[src/rtl/text_glyph_renderer.sv]
// Text-screen reader for the 8x8 font ROM: maps each pixel coordinate to a text
// cell, fetches the glyph row through the external ROM and emits pix_on 3 edges later.
module text_glyph_renderer #(
  parameter int COLS        = 16,
  parameter int LINES       = 2,
  parameter int SCALE_SHIFT = 2,
  parameter int X0          = 0,
  parameter int Y0          = 0
) (
  input  logic                                         clk,
  input  logic                                         rst,
  input  logic                                         wr_en,
  input  logic [$clog2(COLS)-1:0]                      wr_col,
  input  logic [((LINES > 1) ? $clog2(LINES) : 1)-1:0] wr_line,
  input  logic [7:0]                                   wr_char,
  input  logic                                         clr,
  output logic                                         busy,
  input  logic                                         pix_valid,
  input  logic [9:0]                                   pix_x,
  input  logic [9:0]                                   pix_y,
  output logic [7:0]                                   font_char,
  output logic [3:0]                                   font_row,
  input  logic [7:0]                                   font_line,
  output logic                                         pix_on,
  output logic                                         pix_on_valid
);

  localparam int          NCELLS    = COLS * LINES;
  localparam int          AW        = (NCELLS > 1) ? $clog2(NCELLS) : 1;
  localparam int          GS        = 3 + SCALE_SHIFT;
  localparam logic [31:0] AREA_W    = 32'(COLS) << GS;
  localparam logic [31:0] AREA_H    = 32'(LINES) << GS;
  localparam logic [AW-1:0] LAST_CELL = AW'(NCELLS - 1);

  logic [7:0]    mem [NCELLS];
  logic [AW-1:0] sweep_r;

  logic [10:0]   dx_s, dy_s;
  logic [9:0]    rx_s, ry_s;
  logic          in_area_s;
  logic [31:0]   cell_col_s, cell_line_s;
  logic [AW-1:0] rd_addr_s;
  logic [2:0]    gx_s, gy_s;

  logic          wr_ok_s;
  logic [AW-1:0] wr_addr_s;

  logic          v1_r, in1_r, v2_r, in2_r, blank2_r;
  logic [2:0]    gx1_r, gy1_r, gx2_r;
  logic [7:0]    char1_r;

  // Coordinate decode; the 11-bit differences' top bit flags pixels left of / above the area.
  always_comb begin
    dx_s        = {1'b0, pix_x} - 11'(X0);
    dy_s        = {1'b0, pix_y} - 11'(Y0);
    rx_s        = dx_s[9:0];
    ry_s        = dy_s[9:0];
    in_area_s   = !dx_s[10] && !dy_s[10] &&
                  ({22'd0, rx_s} < AREA_W) && ({22'd0, ry_s} < AREA_H);
    cell_col_s  = 32'(rx_s >> GS);
    cell_line_s = 32'(ry_s >> GS);
    gx_s        = 3'(rx_s >> SCALE_SHIFT);
    gy_s        = 3'(ry_s >> SCALE_SHIFT);
    if (in_area_s) begin
      rd_addr_s = AW'(cell_line_s * 32'(COLS) + cell_col_s);
    end else begin
      rd_addr_s = {AW{1'b0}};
    end
  end

  // Host write qualification: blocked during a sweep and for out-of-range cells.
  always_comb begin
    wr_ok_s   = wr_en && !busy &&
                (32'(wr_col) < 32'(COLS)) && (32'(wr_line) < 32'(LINES));
    wr_addr_s = AW'(32'(wr_line) * 32'(COLS) + 32'(wr_col));
  end

  // Clear-sweep sequencer; clr restarts from cell 0 even mid-sweep.
  always_ff @(posedge clk) begin
    if (rst) begin
      busy    <= 1'b1;
      sweep_r <= {AW{1'b0}};
    end else if (clr) begin
      busy    <= 1'b1;
      sweep_r <= {AW{1'b0}};
    end else if (busy) begin
      if (sweep_r == LAST_CELL) begin
        busy <= 1'b0;
      end else begin
        sweep_r <= sweep_r + AW'(1);
      end
    end else begin
      sweep_r <= sweep_r;
    end
  end

  // Text buffer write port (not reset; the sweep initialises it).
  always_ff @(posedge clk) begin
    if (busy) begin
      mem[sweep_r] <= 8'd32;
    end else if (wr_ok_s) begin
      mem[wr_addr_s] <= wr_char;
    end
  end

  // Pixel pipeline: edge 1 reads the cell, edge 2 waits on the ROM, edge 3 picks the bit.
  always_ff @(posedge clk) begin
    if (rst) begin
      v1_r         <= 1'b0;
      in1_r        <= 1'b0;
      gx1_r        <= 3'd0;
      gy1_r        <= 3'd0;
      char1_r      <= 8'd32;
      v2_r         <= 1'b0;
      in2_r        <= 1'b0;
      gx2_r        <= 3'd0;
      blank2_r     <= 1'b1;
      pix_on_valid <= 1'b0;
      pix_on       <= 1'b0;
    end else begin
      v1_r         <= pix_valid;
      in1_r        <= in_area_s;
      gx1_r        <= gx_s;
      gy1_r        <= gy_s;
      char1_r      <= mem[rd_addr_s];
      v2_r         <= v1_r;
      in2_r        <= in1_r;
      gx2_r        <= gx1_r;
      blank2_r     <= (char1_r == 8'd32) || char1_r[7];
      pix_on_valid <= v2_r;
      pix_on       <= v2_r && in2_r && !blank2_r && font_line[3'd7 - gx2_r];
    end
  end

  // Codes >= 128 have no glyph, so the ROM is pointed at space instead.
  always_comb begin
    if (char1_r[7]) begin
      font_char = 8'd32;
    end else begin
      font_char = char1_r;
    end
    font_row = {1'b0, gy1_r};
  end

endmodule

[config.mk]
export PLATFORM = ihp-sg13g2
export DESIGN_NAME = text_glyph_renderer
export DESIGN_NICKNAME = d
export VERILOG_FILES = /design/src/rtl/text_glyph_renderer.sv
export SDC_FILE = /design/constraint.sdc
export NUM_CORES = 1
export LEC_CHECK = 0
export BUFFER_PORTS_ARGS = -buffer_cell sg13g2_buf_2
export CAP_MARGIN = 20
export CORE_MARGIN = 17
export CORE_UTILIZATION = 48
export DETAILED_ROUTE_END_ITERATION = 12
export PLACE_DENSITY = 0.67
export SETUP_SLACK_MARGIN = 0.05
export SLEW_MARGIN = 20
export SYNTH_ARGS = -nofsm -noshare
export SYNTH_HDL_FRONTEND = slang
export SYNTH_SLANG_ARGS = --single-unit
[constraint.sdc]
create_clock -name clk -period 1.4 [get_ports clk]
set_input_delay 0.21 -clock clk [delete_from_list [all_inputs] [get_ports clk]]
set_output_delay 0.21 -clock clk [all_outputs]
set_load 0.02 [all_outputs]
## Word-level counts from Yosys, hierarchy flattened

Memory sizes are Yosys's and may differ from the RTL's. A register that Yosys moved wholly into a read port is not among the register bits.
Index checks and enable logic that the tools add are counted.

- Reduce and logical (&&, ||, !) cells: 11
- Order comparisons: 3
- Eq/ne operators: 2
- $add $sub $neg: 4
- Multiplexer cells: 14
- Bitwise gates (word level): 1

Operator list:

| kind | number |
|---|---|
| < comparator 10 bit (second input constant) | 1 |
| < comparator 10 x 7 -> 1 bit (second input constant) | 1 |
| 2-to-1 mux 5 bit | 2 |
| 2-to-1 mux 1 bit | 9 |
| equality test 8 x 6 -> 1 bit (second input constant) | 1 |
| 2-to-1 mux 8 bit | 1 |
| OR reduction 8 bit | 1 |
| 2-to-1 mux 7 bit | 1 |
| adder 5 x 1 -> 5 bit (second input constant) | 1 |
| adder 5 x 4 -> 5 bit | 1 |
| adder 5 bit | 1 |
| equality test 5 bit (second input constant) | 1 |
| logical AND 1 bit | 5 |
| < comparator 3 x 4 -> 1 bit (second input constant) | 1 |
| binary-select mux 1 bit (select 3 bit) | 1 |
| subtractor 3 bit (first input constant) | 1 |
| zero test 1 bit | 2 |
| AND reduction 2 bit | 1 |
| OR reduction 2 bit | 1 |
| logical OR 1 bit | 1 |
| NOT 1 bit | 1 |

- Output and inout port bits: 15
- RAM bits: 256
- Input port bits: 46
- Word-level logic and storage cells: 48
- Memories: 1
- Flip-flop bits (word level): 22

Memory list:

| memory | depth | bits a word | rd ports | clocked after Yosys merged registers in | write ports | RTL line | RTL |
|---|---|---|---|---|---|---|---|
| mem | 32 | 8 | 1 | 1 | 1 | 35 | `logic [7:0] mem [NCELLS];` |

## Logic depth before layout (Yosys ltp)

Gate-level depths: netlist of the first run.

- Word-level depth: 7
- Depth in mapped cells: 9
- Depth with buffers taken out: 6

## Worst setup path before layout of the first run

Ideal clock, no wire load.

- Kind: register -> register
- From: reg busy
- To: mem mem[4][0]
- Period minus slack after synthesis: 1.235 ns
- Setup slack: 0.165 ns
- Cell stages (with the launch flop): 8
- Required time: 1.278 ns
- Arrival time: 1.113 ns
- Library setup time: 0.122 ns
- Cell sequence: dfrbpq_1 nand2b_2 nor3_1 or2_1 nor2b_1 nor2b_1 buf_4 mux2_1

- Word-level cells in the longest chain between the ends: 7
- Elaborated cells between the ends (all ways): 11

Ends and longest elaborated chain:

| item | RTL line | RTL |
|---|---|---|
| start: declaration | 17 | `output logic busy,` |
| start signal: assignment | 81 | `busy <= 1'b1;` |
| start signal: assignment | 84 | `busy <= 1'b1;` |
| start signal: assignment | 88 | `busy <= 1'b0;` |
| zero test 1 bit | 73 | `wr_ok_s = wr_en && !busy &&` |
| logical AND 1 bit | 73 |  |
| 2-to-1 mux 1 bit | 101 | `end else if (wr_ok_s) begin` |
| 2-to-1 mux 1 bit | 99 | `if (busy) begin` |
| 2-to-1 mux 1 bit (implied by the code) | 102 | `mem[wr_addr_s] <= wr_char;` |
| OR reduction 8 bit (no source line) | -- |  |
| 2-to-1 mux 8 bit (no source line), or another cell as far along | -- |  |
| end: declaration | 35 |  |

Parallel ways exist; a longest one is shown, timed or not.

## Worst setup path after layout of the first run

- From: in pix_y[9]
- To: reg char1_r[1], read port of mem

- Word-level cells in the longest chain between the ends: 3

Ends and longest elaborated chain:

| item | RTL line | RTL |
|---|---|---|
| start: declaration | 20 | `input logic [9:0] pix_y,` |
| < comparator 10 x 7 -> 1 bit | 59 | `({22'd0, rx_s} < AREA_W) && ({22'd0, ry_s} < AREA_H);` |
| logical AND 1 bit | 59 |  |
| 2-to-1 mux 5 bit | 64 | `if (in_area_s) begin` |
| end: declaration | 50 | `logic [7:0] char1_r;` |

No other way between the ends.
A chain may end at the register's enable or synchronous reset.

==> results.yml, run 1 <==
timing:
  max_freq_mhz: 725
  fin_crit_sh_pct: 98.5
  holdWs_ns: 0.0573
  max_slew_margin_pct: 85.9
  setup_violations: 0
  drv_fanout: 0
  finalCriticalPeriod_ns: 1.38
  fin_worst_skew_ns: 0.00793
  maxSlewViolCount: 0
  setup_tns_ns: 0
  worst_pin_slew_ns: 0.352
  hold_violations: 0
  rsz0062_at_grt: "true"
power:
  p_total_uw: 18900
  peakVddDrop_v: 0.00809
  p_int_uw: 16100
  swShare_pct: 14.7
  p_sw_uw: 2780
  power.leakage_uw: 1.51
  power_frac_comb_pct: 3.4
  clockPowerShare_pct: 37.1
  power_per_cell_area_nw_per_um2: 596
  seqPwrFrac_pct: 59.5
routing:
  dr.pass1.iters: 4
  wire_per_inst_um: 30.8
  drt_iter0_markers: 501
  antenna_left: 0
  wl_um: 51400
  drc: 0
  vias: 9593
  via_per_inst: 5.74
placement:
  hpwl_um: 39800
  routabilityCongestion: 0.503
  placedCellCount: 1617
  portBuffers: 54
die:
  nWellTaps: 0
  fp-row-count: 60
  die_w_um: 264
  die_area_um2: 69700
  die_height_um: 264
  core_um2: 52000
  initial_core_util_pct: 48.8
  ios: 61
hold_path:
  hold_class: "primary input to flop"
clock_network:
  htreeDepth: 3
  path_clk_slew_ns: 0.03
  clk_latency_ns: 0.31
  cts_tree: "done"
  postCtsHoldBufs: 0
  cts_buffer_depth: 3
  numCtsBuffers: 45
  cts-root-buf: "buf_8"
  clock_sinks: 286
logic_synthesis:
  synth_cells: 1176
  ys_warn_count: 1
  yosysSeqAreaShare_pct: 55.2
  ys.flop_type: "dfrbpq_1"
  synthesis.area_um2: 25400
  synth-seq-cells: 286
  avgSynthCellArea_um2: 21.6
  synth.distinct_cells: 37
critical_path:
  path_class: "primary input to flop"
  cp-end-kind: "flop"
  crit_arrival_ns: 1.55
  worstPathRequired_ns: 1.57
  critPathMaxFanout: 8
  critPathLaunchType: "primary input"
cells_and_area:
  fin_cells: 1672
  fin_nets: 1715
  diodes: 0
  finalCoreUtilization_pct: 60.9
  area_delta_synth_final_pct: 24.8
  layout-drive-gt1-share_pct: 14.8
global_route:
  grt_antenna_before_repair: 0
  groute.usage.overall_pct: 9.72
  grt_max_degree: 9
  grt_pass1_wl_um: 77200
  grt_pass1_vias: 10500
  grt_overflow: 0
status:
  status: "finished, final reports clean"
run:
  drv.max_cap_violation_count: 0
per-stage QoR:
step                      worst slack (ns)  area [um^2]
after global routing              -0.00890        31700
final                               0.0206        31700
after detailed placement            -0.334        29500
after floorplan                      0.165        27500
after CTS                           0.0513        31600
after global placement              -0.348        29500
sequential cells by signal, indices dropped and copies added (netlist names), 3 cells and up:
signal	cells
char1_r	8
gx1_r	3
gx2_r	3
gy1_r	3
mem	256
sweep_r	5
repair_timing:
action | CTS | global route
setup endpoints to repair | 32 | 199
resized for setup | 1 | 17
pin swaps | 1 | 5
setup buffers | 2 | 3
area by class of cell:
type                    count  area, um^2
clock buffers              49        2030
fillers                  2514       20400
clock inverters             1        7.26
flip-flops and latches    286       14000
repair buffers            286        3330
multi-input cells         738       10100
inverters                  24         132
tie cells                 288        2090
worst paths after layout:
check	from	slack [ns]	end	cells after the start
worst max register to register	busy	0.13	mem[7][5]	8
worst min-delay path	pix_y[4]	0.06	gy1_r[2]	2
worst min register to register	in1_r	0.26	in2_r	1
worst max-delay path	pix_y[9]	0.02	char1_r[1]	10
critical path, stage by stage:
cell and delay, ns:
buf_2 0.06, buf_1 0.08, nor3_2 0.14, buf_8 0.12, nand3_1 0.11, buf_4 0.14
buf_4 0.10, mux2_1 0.13, a221oi_1 0.33, a22oi_1 0.12
Yosys cell counts, types with 3 or more instances:
library cell,n,area (um^2)
mux2_1,303,5500
dfrbpq_1,286,14000
buf_1,53,385
buf_2,50,454
nand2_1,49,356
o21ai_1,49,445
nor2_1,45,327
nor2b_1,33,299
nand2b_1,32,290
and2_1,31,281
a21oi_1,29,263
nand3_1,27,245
a221oi_1,25,363
inv_1,23,125
a22oi_1,21,228
buf_4,21,305
nor3_1,20,181
mux4_1,14,533
nand4_1,10,109
nor4_1,9,98.0
or2_1,8,72.6
a21o_1,6,76.2
and3_1,6,76.2
nand3b_1,5,63.5
nor3_2,3,49.0
power by group through the flow:
stage                     Combinational, uW  Clock [uW]  Sequential, uW
final                                   643        7000           11200
after global routing                    701        7370           11300
after CTS                               625        7060           11200
after detailed placement                621           0           11300
after global placement                  618           0           11300
after floorplan                         410           0           11300
logic make-up (layout without fill, tap and decap cells):
kind of cell           count (synthesis)  count (layout)  synth area share [%]
AO/OA/AOI/OAI                        132             132                  5.53
buffers and inverters                150             360                  5.21
AND/OR/NAND/NOR                      287             287                  10.1
multiplexers                         317             317                  23.8
flip-flops                           286             286                  55.2
other                                  2             288                0.0572
XOR/XNOR                               2               2                 0.114
metal layers:
layer	wire length, um	share of wire [%]	vias up	track usage [%]
Metal1	-	-	5074	-
Metal2	25100	49	4343	22.1
Metal3	25000	49	172	17.1
Metal4	1240	2.4	4	0.179
Metal5	50	0.097	-	0
cells in the final DEF (no fill, tap or decap), types with 21 or more instances in the layout:
| master | synthesis | routed |
|---|---|---|
| a21oi_1 | 29 | 28 |
| buf_16 | 0 | 40 |
| nand2_1 | 49 | 47 |
| a22oi_1 | 21 | 21 |
| nor2_1 | 45 | 41 |
| tiehi | 1 | 286 |
| buf_1 | 53 | 110 |
| buf_2 | 50 | 89 |
| buf_4 | 21 | 36 |
| o21ai_1 | 49 | 49 |
| mux2_1 | 303 | 303 |
| a221oi_1 | 25 | 25 |
| inv_1 | 23 | 23 |
| nand2b_1 | 32 | 32 |
| nor2b_1 | 33 | 30 |
| and2_1 | 31 | 30 |
| nand3_1 | 27 | 27 |
| dfrbpq_1 | 286 | 285 |
| buf_8 | 2 | 60 |
No activity file was read; power rests on OpenSTA's default activity.
==> run 2: changes to the inputs <==
==> constraint.sdc (replaced) <==
create_clock -name clk -period 1.6 [get_ports clk]
set_input_delay 0.24 -clock clk [delete_from_list [all_inputs] [get_ports clk]]
set_output_delay 0.24 -clock clk [all_outputs]
set_load 0.02 [all_outputs]
==> results.yml, run 2 (synthesis gave the netlist of run 1 again) <==
cells_and_area:
  largest_registers: "mem (256), char1_r (8), sweep_r (5)"
  mostFrequentLayoutCells: "mux2_1 (303), dfrbpq_1 (286), tiehi (286), buf_2 (100), buf_1 (82)"
  largest_reg_flops: 256
  diodes: 0
  top_register: "mem"
  fillers: 2633
  fin_cells: 1621
  layout-drive-gt1-share_pct: 13.2
  fin_nets: 1664
  final_common_cell: "mux2_1"
  area_delta_synth_final_pct: 21.3
die:
  die_height_um: 264
  core_um2: 52000
  nWellTaps: 0
  fp-row-count: 60
  die_area_um2: 69700
  initial_core_util_pct: 48.8
  ios: 61
  die_w_um: 264
routing:
  antenna_left: 0
  via_per_inst: 5.87
  dr.pass1.iters: 4
  wire_per_inst_um: 31.2
  drc: 0
  wl_um: 50500
  drt_iter0_markers: 430
  vias: 9509
hold_path:
  hold_class: "primary input to flop"
  min_path_cells: 2
  min_to: "gy1_r[1]"
  hp-start: "pix_y[3]"
placement:
  hpwl_um: 38500
  portBuffers: 54
  detailedPlace.worstSlack_ns: -0.0648
  routabilityCongestion: 0.485
  placedCellCount: 1569
global_route:
  groute.usage.overall_pct: 9.51
  globalRoute.busiestLayer: "Metal2"
  grt_max_degree: 9
  grt_use_metal4_pct: 0.0989
  grt_overflow: 0
  metal3_usage_pct: 16.9
  grt_antenna_before_repair: 0
  grtUsagemetal2_pct: 21.5
  grt_pass1_vias: 10200
  grt_pass1_wl_um: 75200
clock_network:
  cts-root-buf: "buf_8"
  clk_latency_ns: 0.31
  cts_buffer_depth: 3
  path_clk_slew_ns: 0.03
  clock_sinks: 286
  numCtsBuffers: 45
  cts_tree: "done"
  postCtsHoldBufs: 0
  htreeDepth: 3
power:
  p_int_uw: 14100
  power.leakage_uw: 1.53
  clockPowerShare_pct: 37.3
  peakVddDrop_v: 0.0116
  p_sw_uw: 2460
  swShare_pct: 14.9
  power_frac_comb_pct: 3.2
  power_per_cell_area_nw_per_um2: 537
  seqPwrFrac_pct: 59.5
timing:
  hold_violations: 0
  max_slew_margin_pct: 86.2
  finalCriticalPeriod_ns: 1.43
  fin_worst_skew_ns: 0.0108
  rsz0062_at_grt: "false"
  timing.final.ws_setup_ns: 0.168
  holdWs_ns: 0.0812
  setup_tns_ns: 0
  maxSlewViolCount: 0
  setup_violations: 0
  max_freq_mhz: 698
  fin_crit_sh_pct: 89.5
  worst_pin_slew_ns: 0.346
  drv_fanout: 0
critical_path:
  reg2reg_from: "busy"
  path_class: "flop to flop"
  regToRegSetupSlack_ns: 0.17
  worstPathRequired_ns: 1.78
  cp-end-kind: "flop"
  critPathMaxFanout: 8
  critPathLaunchType: "flop"
  crit_arrival_ns: 1.62
  r2r_cells: 8
  worstReg2RegEnd: "mem[26][0]"
run:
  drv.max_cap_violation_count: 0
status:
  status: "finished, final reports clean"
[run 2: worst max path at each step]
stage,from,to,slack (ns),cells after the start
after floorplan,pix_x[7],char1_r[5],0.34,7
after global placement,pix_y[8],char1_r[0],-0.07,10
after detailed placement,pix_y[8],char1_r[0],-0.06,10
after CTS,busy,mem[26][4],0.07,5
after global routing,busy,mem[18][4],0.06,5
final,busy,mem[26][0],0.17,8
[run 2: repair_timing]
action                     4_1_cts  5_1_grt
hold endpoints to repair         0        0
setup buffers                    0        2
setup endpoints to repair        8      113
gates resized for setup          1        2
pin swaps                        0        1
[run 2: area by class of cell]
cell class,instances,area [um^2],share of cell area [%]
Clock buffer,49,2030,6.58
Clock inverter,1,7.26,0.0236
Inverter,24,132,0.430
Multi-Input combinational cell,738,10000,32.6
Sequential cell,286,14000,45.5
Tie cell,288,2090,6.79
Timing Repair Buffer,235,2480,8.06
[run 2: metrics by stage]
stage	cell area, um^2	power, uW	util, %
CTS	30800	16600	59.1
global route	30800	16900	59.2
detailed placement	28700	10400	55.2
global placement	28700	10400	55.2
finish	30800	16500	59.2
floorplan	27500	10300	-
[run 2: critical path, cell delays in order, from the launching register on]
cell,delay [ns]
dfrbpq_1,0.26
nor2b_2,0.10
and2_1,0.10
a21oi_2,0.11
buf_2,0.16
nor2b_1,0.14
and2_1,0.11
buf_4,0.14
mux2_1,0.18
[run 2: routing by layer]
layer	wire, um	vias up	share of wire [%]
Metal1	-	4982	-
Metal4	1250	2	2.5
Metal5	5	-	0.0099
Metal3	24700	182	49
Metal2	24600	4343	49
[run 2: power by group through the flow]
stage               logic [uW]  registers [uW]  clock network (uW)
floorplan                  359            9900                   0
global placement           513            9910                   0
detailed placement         516            9920                   0
CTS                        520            9840                6200
global route               585            9840                6460
finish                     536            9840                6170
==> run 3: changes to the inputs <==
--- a/config.mk
+++ b/config.mk
@@ -9,6 +9,7 @@
 export CAP_MARGIN = 20
 export CORE_MARGIN = 17
 export CORE_UTILIZATION = 48
+export CTS_CLUSTER_SIZE = 4
 export DETAILED_ROUTE_END_ITERATION = 12
 export PLACE_DENSITY = 0.67
 export SETUP_SLACK_MARGIN = 0.05
==> constraint.sdc (replaced) <==
create_clock -name clk -period 1.6 [get_ports clk]
set_input_delay 0.24 -clock clk [delete_from_list [all_inputs] [get_ports clk]]
set_output_delay 0.24 -clock clk [all_outputs]
set_load 0.005 [all_outputs]
==> results.yml, run 3 (synthesis gave the netlist of run 1 again) <==
power:
  p_int_uw: 18800
  swShare_pct: 15.3
  clockPowerShare_pct: 53.1
  power_frac_comb_pct: 2.5
  power_per_cell_area_nw_per_um2: 666
  seqPwrFrac_pct: 44.4
  power.leakage_uw: 1.45
  p_sw_uw: 3380
  peakVddDrop_v: 0.0151
placement:
  hpwl_um: 38500
  place_area_um2: 28700
  routabilityCongestion: 0.485
  detailedPlace.worstSlack_ns: -0.0648
  portBuffers: 54
timing:
  setup_violations: 0
  maxSlewViolCount: 0
  timing.final.ws_setup_ns: 0.158
  hold_violations: 0
  rsz0062_at_grt: "false"
  holdWs_ns: 0.117
  worst_pin_slew_ns: 0.357
  fin_crit_sh_pct: 90.1
  max_freq_mhz: 694
  drv_fanout: 1
  max_slew_margin_pct: 85.8
  fin_worst_skew_ns: 0.0105
  finalCriticalPeriod_ns: 1.44
routing:
  antenna_left: 0
  drt_iter0_markers: 479
  dr.pass1.iters: 4
  via_per_inst: 5.87
  wire_per_inst_um: 31.2
  wl_um: 52200
  drc: 0
  vias: 9841
cells_and_area:
  multi_input_area_um2: 10000
  layout-drive-gt1-share_pct: 15.6
  mostFrequentLayoutCells: "mux2_1 (303), dfrbpq_1 (286), tiehi (286), buf_2 (99), buf_16 (96)"
  largest_registers: "mem (256), char1_r (8), sweep_r (5)"
  diodes: 0
  final_common_cell: "mux2_1"
  finalCoreUtilization_pct: 63.9
  fillers: 2412
  fin_nets: 1715
  area_delta_synth_final_pct: 31.1
  largest_reg_flops: 256
  top_register: "mem"
  fin_area_um2: 33300
  seqCellArea_um2: 14000
clock_network:
  path_clk_slew_ns: 0.02
  clk_latency_ns: 0.40
  cts_buffer_depth: 3
  numCtsBuffers: 89
  htreeDepth: 4
  clock_sinks: 286
  cts_tree: "done"
  cts-root-buf: "buf_8"
hold_path:
  hold_class: "primary input to flop"
  hp-start: "clr"
  min_to: "sweep_r[1]"
  min_path_cells: 3
global_route:
  grt_overflow: 0
  grt_pass1_vias: 10500
  grt_antenna_before_repair: 0
  groute.usage.overall_pct: 9.90
  grt_pass1_wl_um: 78000
  grt_max_degree: 17
die:
  fp-row-count: 60
  die_w_um: 264
  nWellTaps: 0
  core_um2: 52000
  die_area_um2: 69700
  die_height_um: 264
  ios: 61
  initial_core_util_pct: 48.8
critical_path:
  critPathMaxFanout: 8
  regToRegSetupSlack_ns: 0.16
  reg2reg_from: "busy"
  cp-end-kind: "flop"
  r2r_cells: 8
  worstPathRequired_ns: 1.87
  worstReg2RegEnd: "mem[26][0]"
  path_class: "flop to flop"
  critPathLaunchType: "flop"
  crit_arrival_ns: 1.71
status:
  failed_checks: "max-fanout violations"
  status: "finished with violations"
run:
  drv.max_cap_violation_count: 0
==> run 3: changes by cell type in the layout (fill, tap and decap cells not counted), sizes merged <==
cell,before,now
buf,284,332
dlygate4sd3,0,7
==> run 3: power groups by stage <==
stage | combinational (uW) | sequential [uW] | clock (uW)
floorplan | 356 | 9900 | 0
finish | 546 | 9850 | 11800
CTS | 526 | 9850 | 11800
detailed placement | 511 | 9920 | 0
global placement | 507 | 9910 | 0
global route | 596 | 9860 | 12200
==> run 3: cell type report <==
| type | instances | share of cell area [%] |
|---|---|---|
| Clock buffer | 97 | 13.2 |
| Clock inverter | 1 | 0.0218 |
| Inverter | 24 | 0.398 |
| Multi-Input combinational cell | 738 | 30.2 |
| Sequential cell | 286 | 42.1 |
| Tie cell | 288 | 6.28 |
| Timing Repair Buffer | 242 | 7.84 |
==> run 3: per-stage QoR <==
| step | total power (uW) | cells | setup TNS [ns] |
|---|---|---|---|
| 2_1_floorplan | 10300 | 1462 | 0 |
| 3_3_place_gp | 10400 | 1569 | -0.194 |
| 3_5_place_dp | 10400 | 1569 | -0.178 |
| 4_1_cts | 22200 | 1674 | 0 |
| 5_1_grt | 22600 | 1676 | 0 |
| 6_report | 22200 | 1676 | 0 |
==> run 3: worst max path at each step <==
stage,to,start,cells after the start,slack (ns)
3_5_place_dp,char1_r[0],pix_y[8],10,-0.06
6_report,mem[26][0],busy,8,0.16
4_1_cts,mem[26][6],busy,5,0.08
5_1_grt,mem[13][1],busy,7,0.05
3_3_place_gp,char1_r[0],pix_y[8],10,-0.07
2_1_floorplan,char1_r[5],pix_x[7],7,0.34
==> run 3: layer usage <==
metal,global-route usage (%),up-vias,part of all wire [%],wire length [um]
Metal5,0,-,0,0
Metal1,-,5101,-,-
Metal3,17.0,215,48,25000
Metal2,23.0,4525,49,25500
Metal4,0.0989,0,3.3,1700
==> run 3: repair_timing <==
item | in CTS | in global routing
setup buffers | 0 | 2
gates resized for setup | 1 | 2
endpoints found under the hold margin | 7 | 0
setup endpoints to repair | 8 | 110
cloned | 0 | 0
hold buffers | 7 | 0
pin swaps | 0 | 1
==> run 3: critical path: stages (launching register included) <==
cell and delay, ns:
dfrbpq_1 0.26, nor2b_2 0.10, and2_1 0.10, a21oi_2 0.12, buf_2 0.17, nor2b_1 0.14, and2_1 0.11, buf_4 0.14
mux2_1 0.18
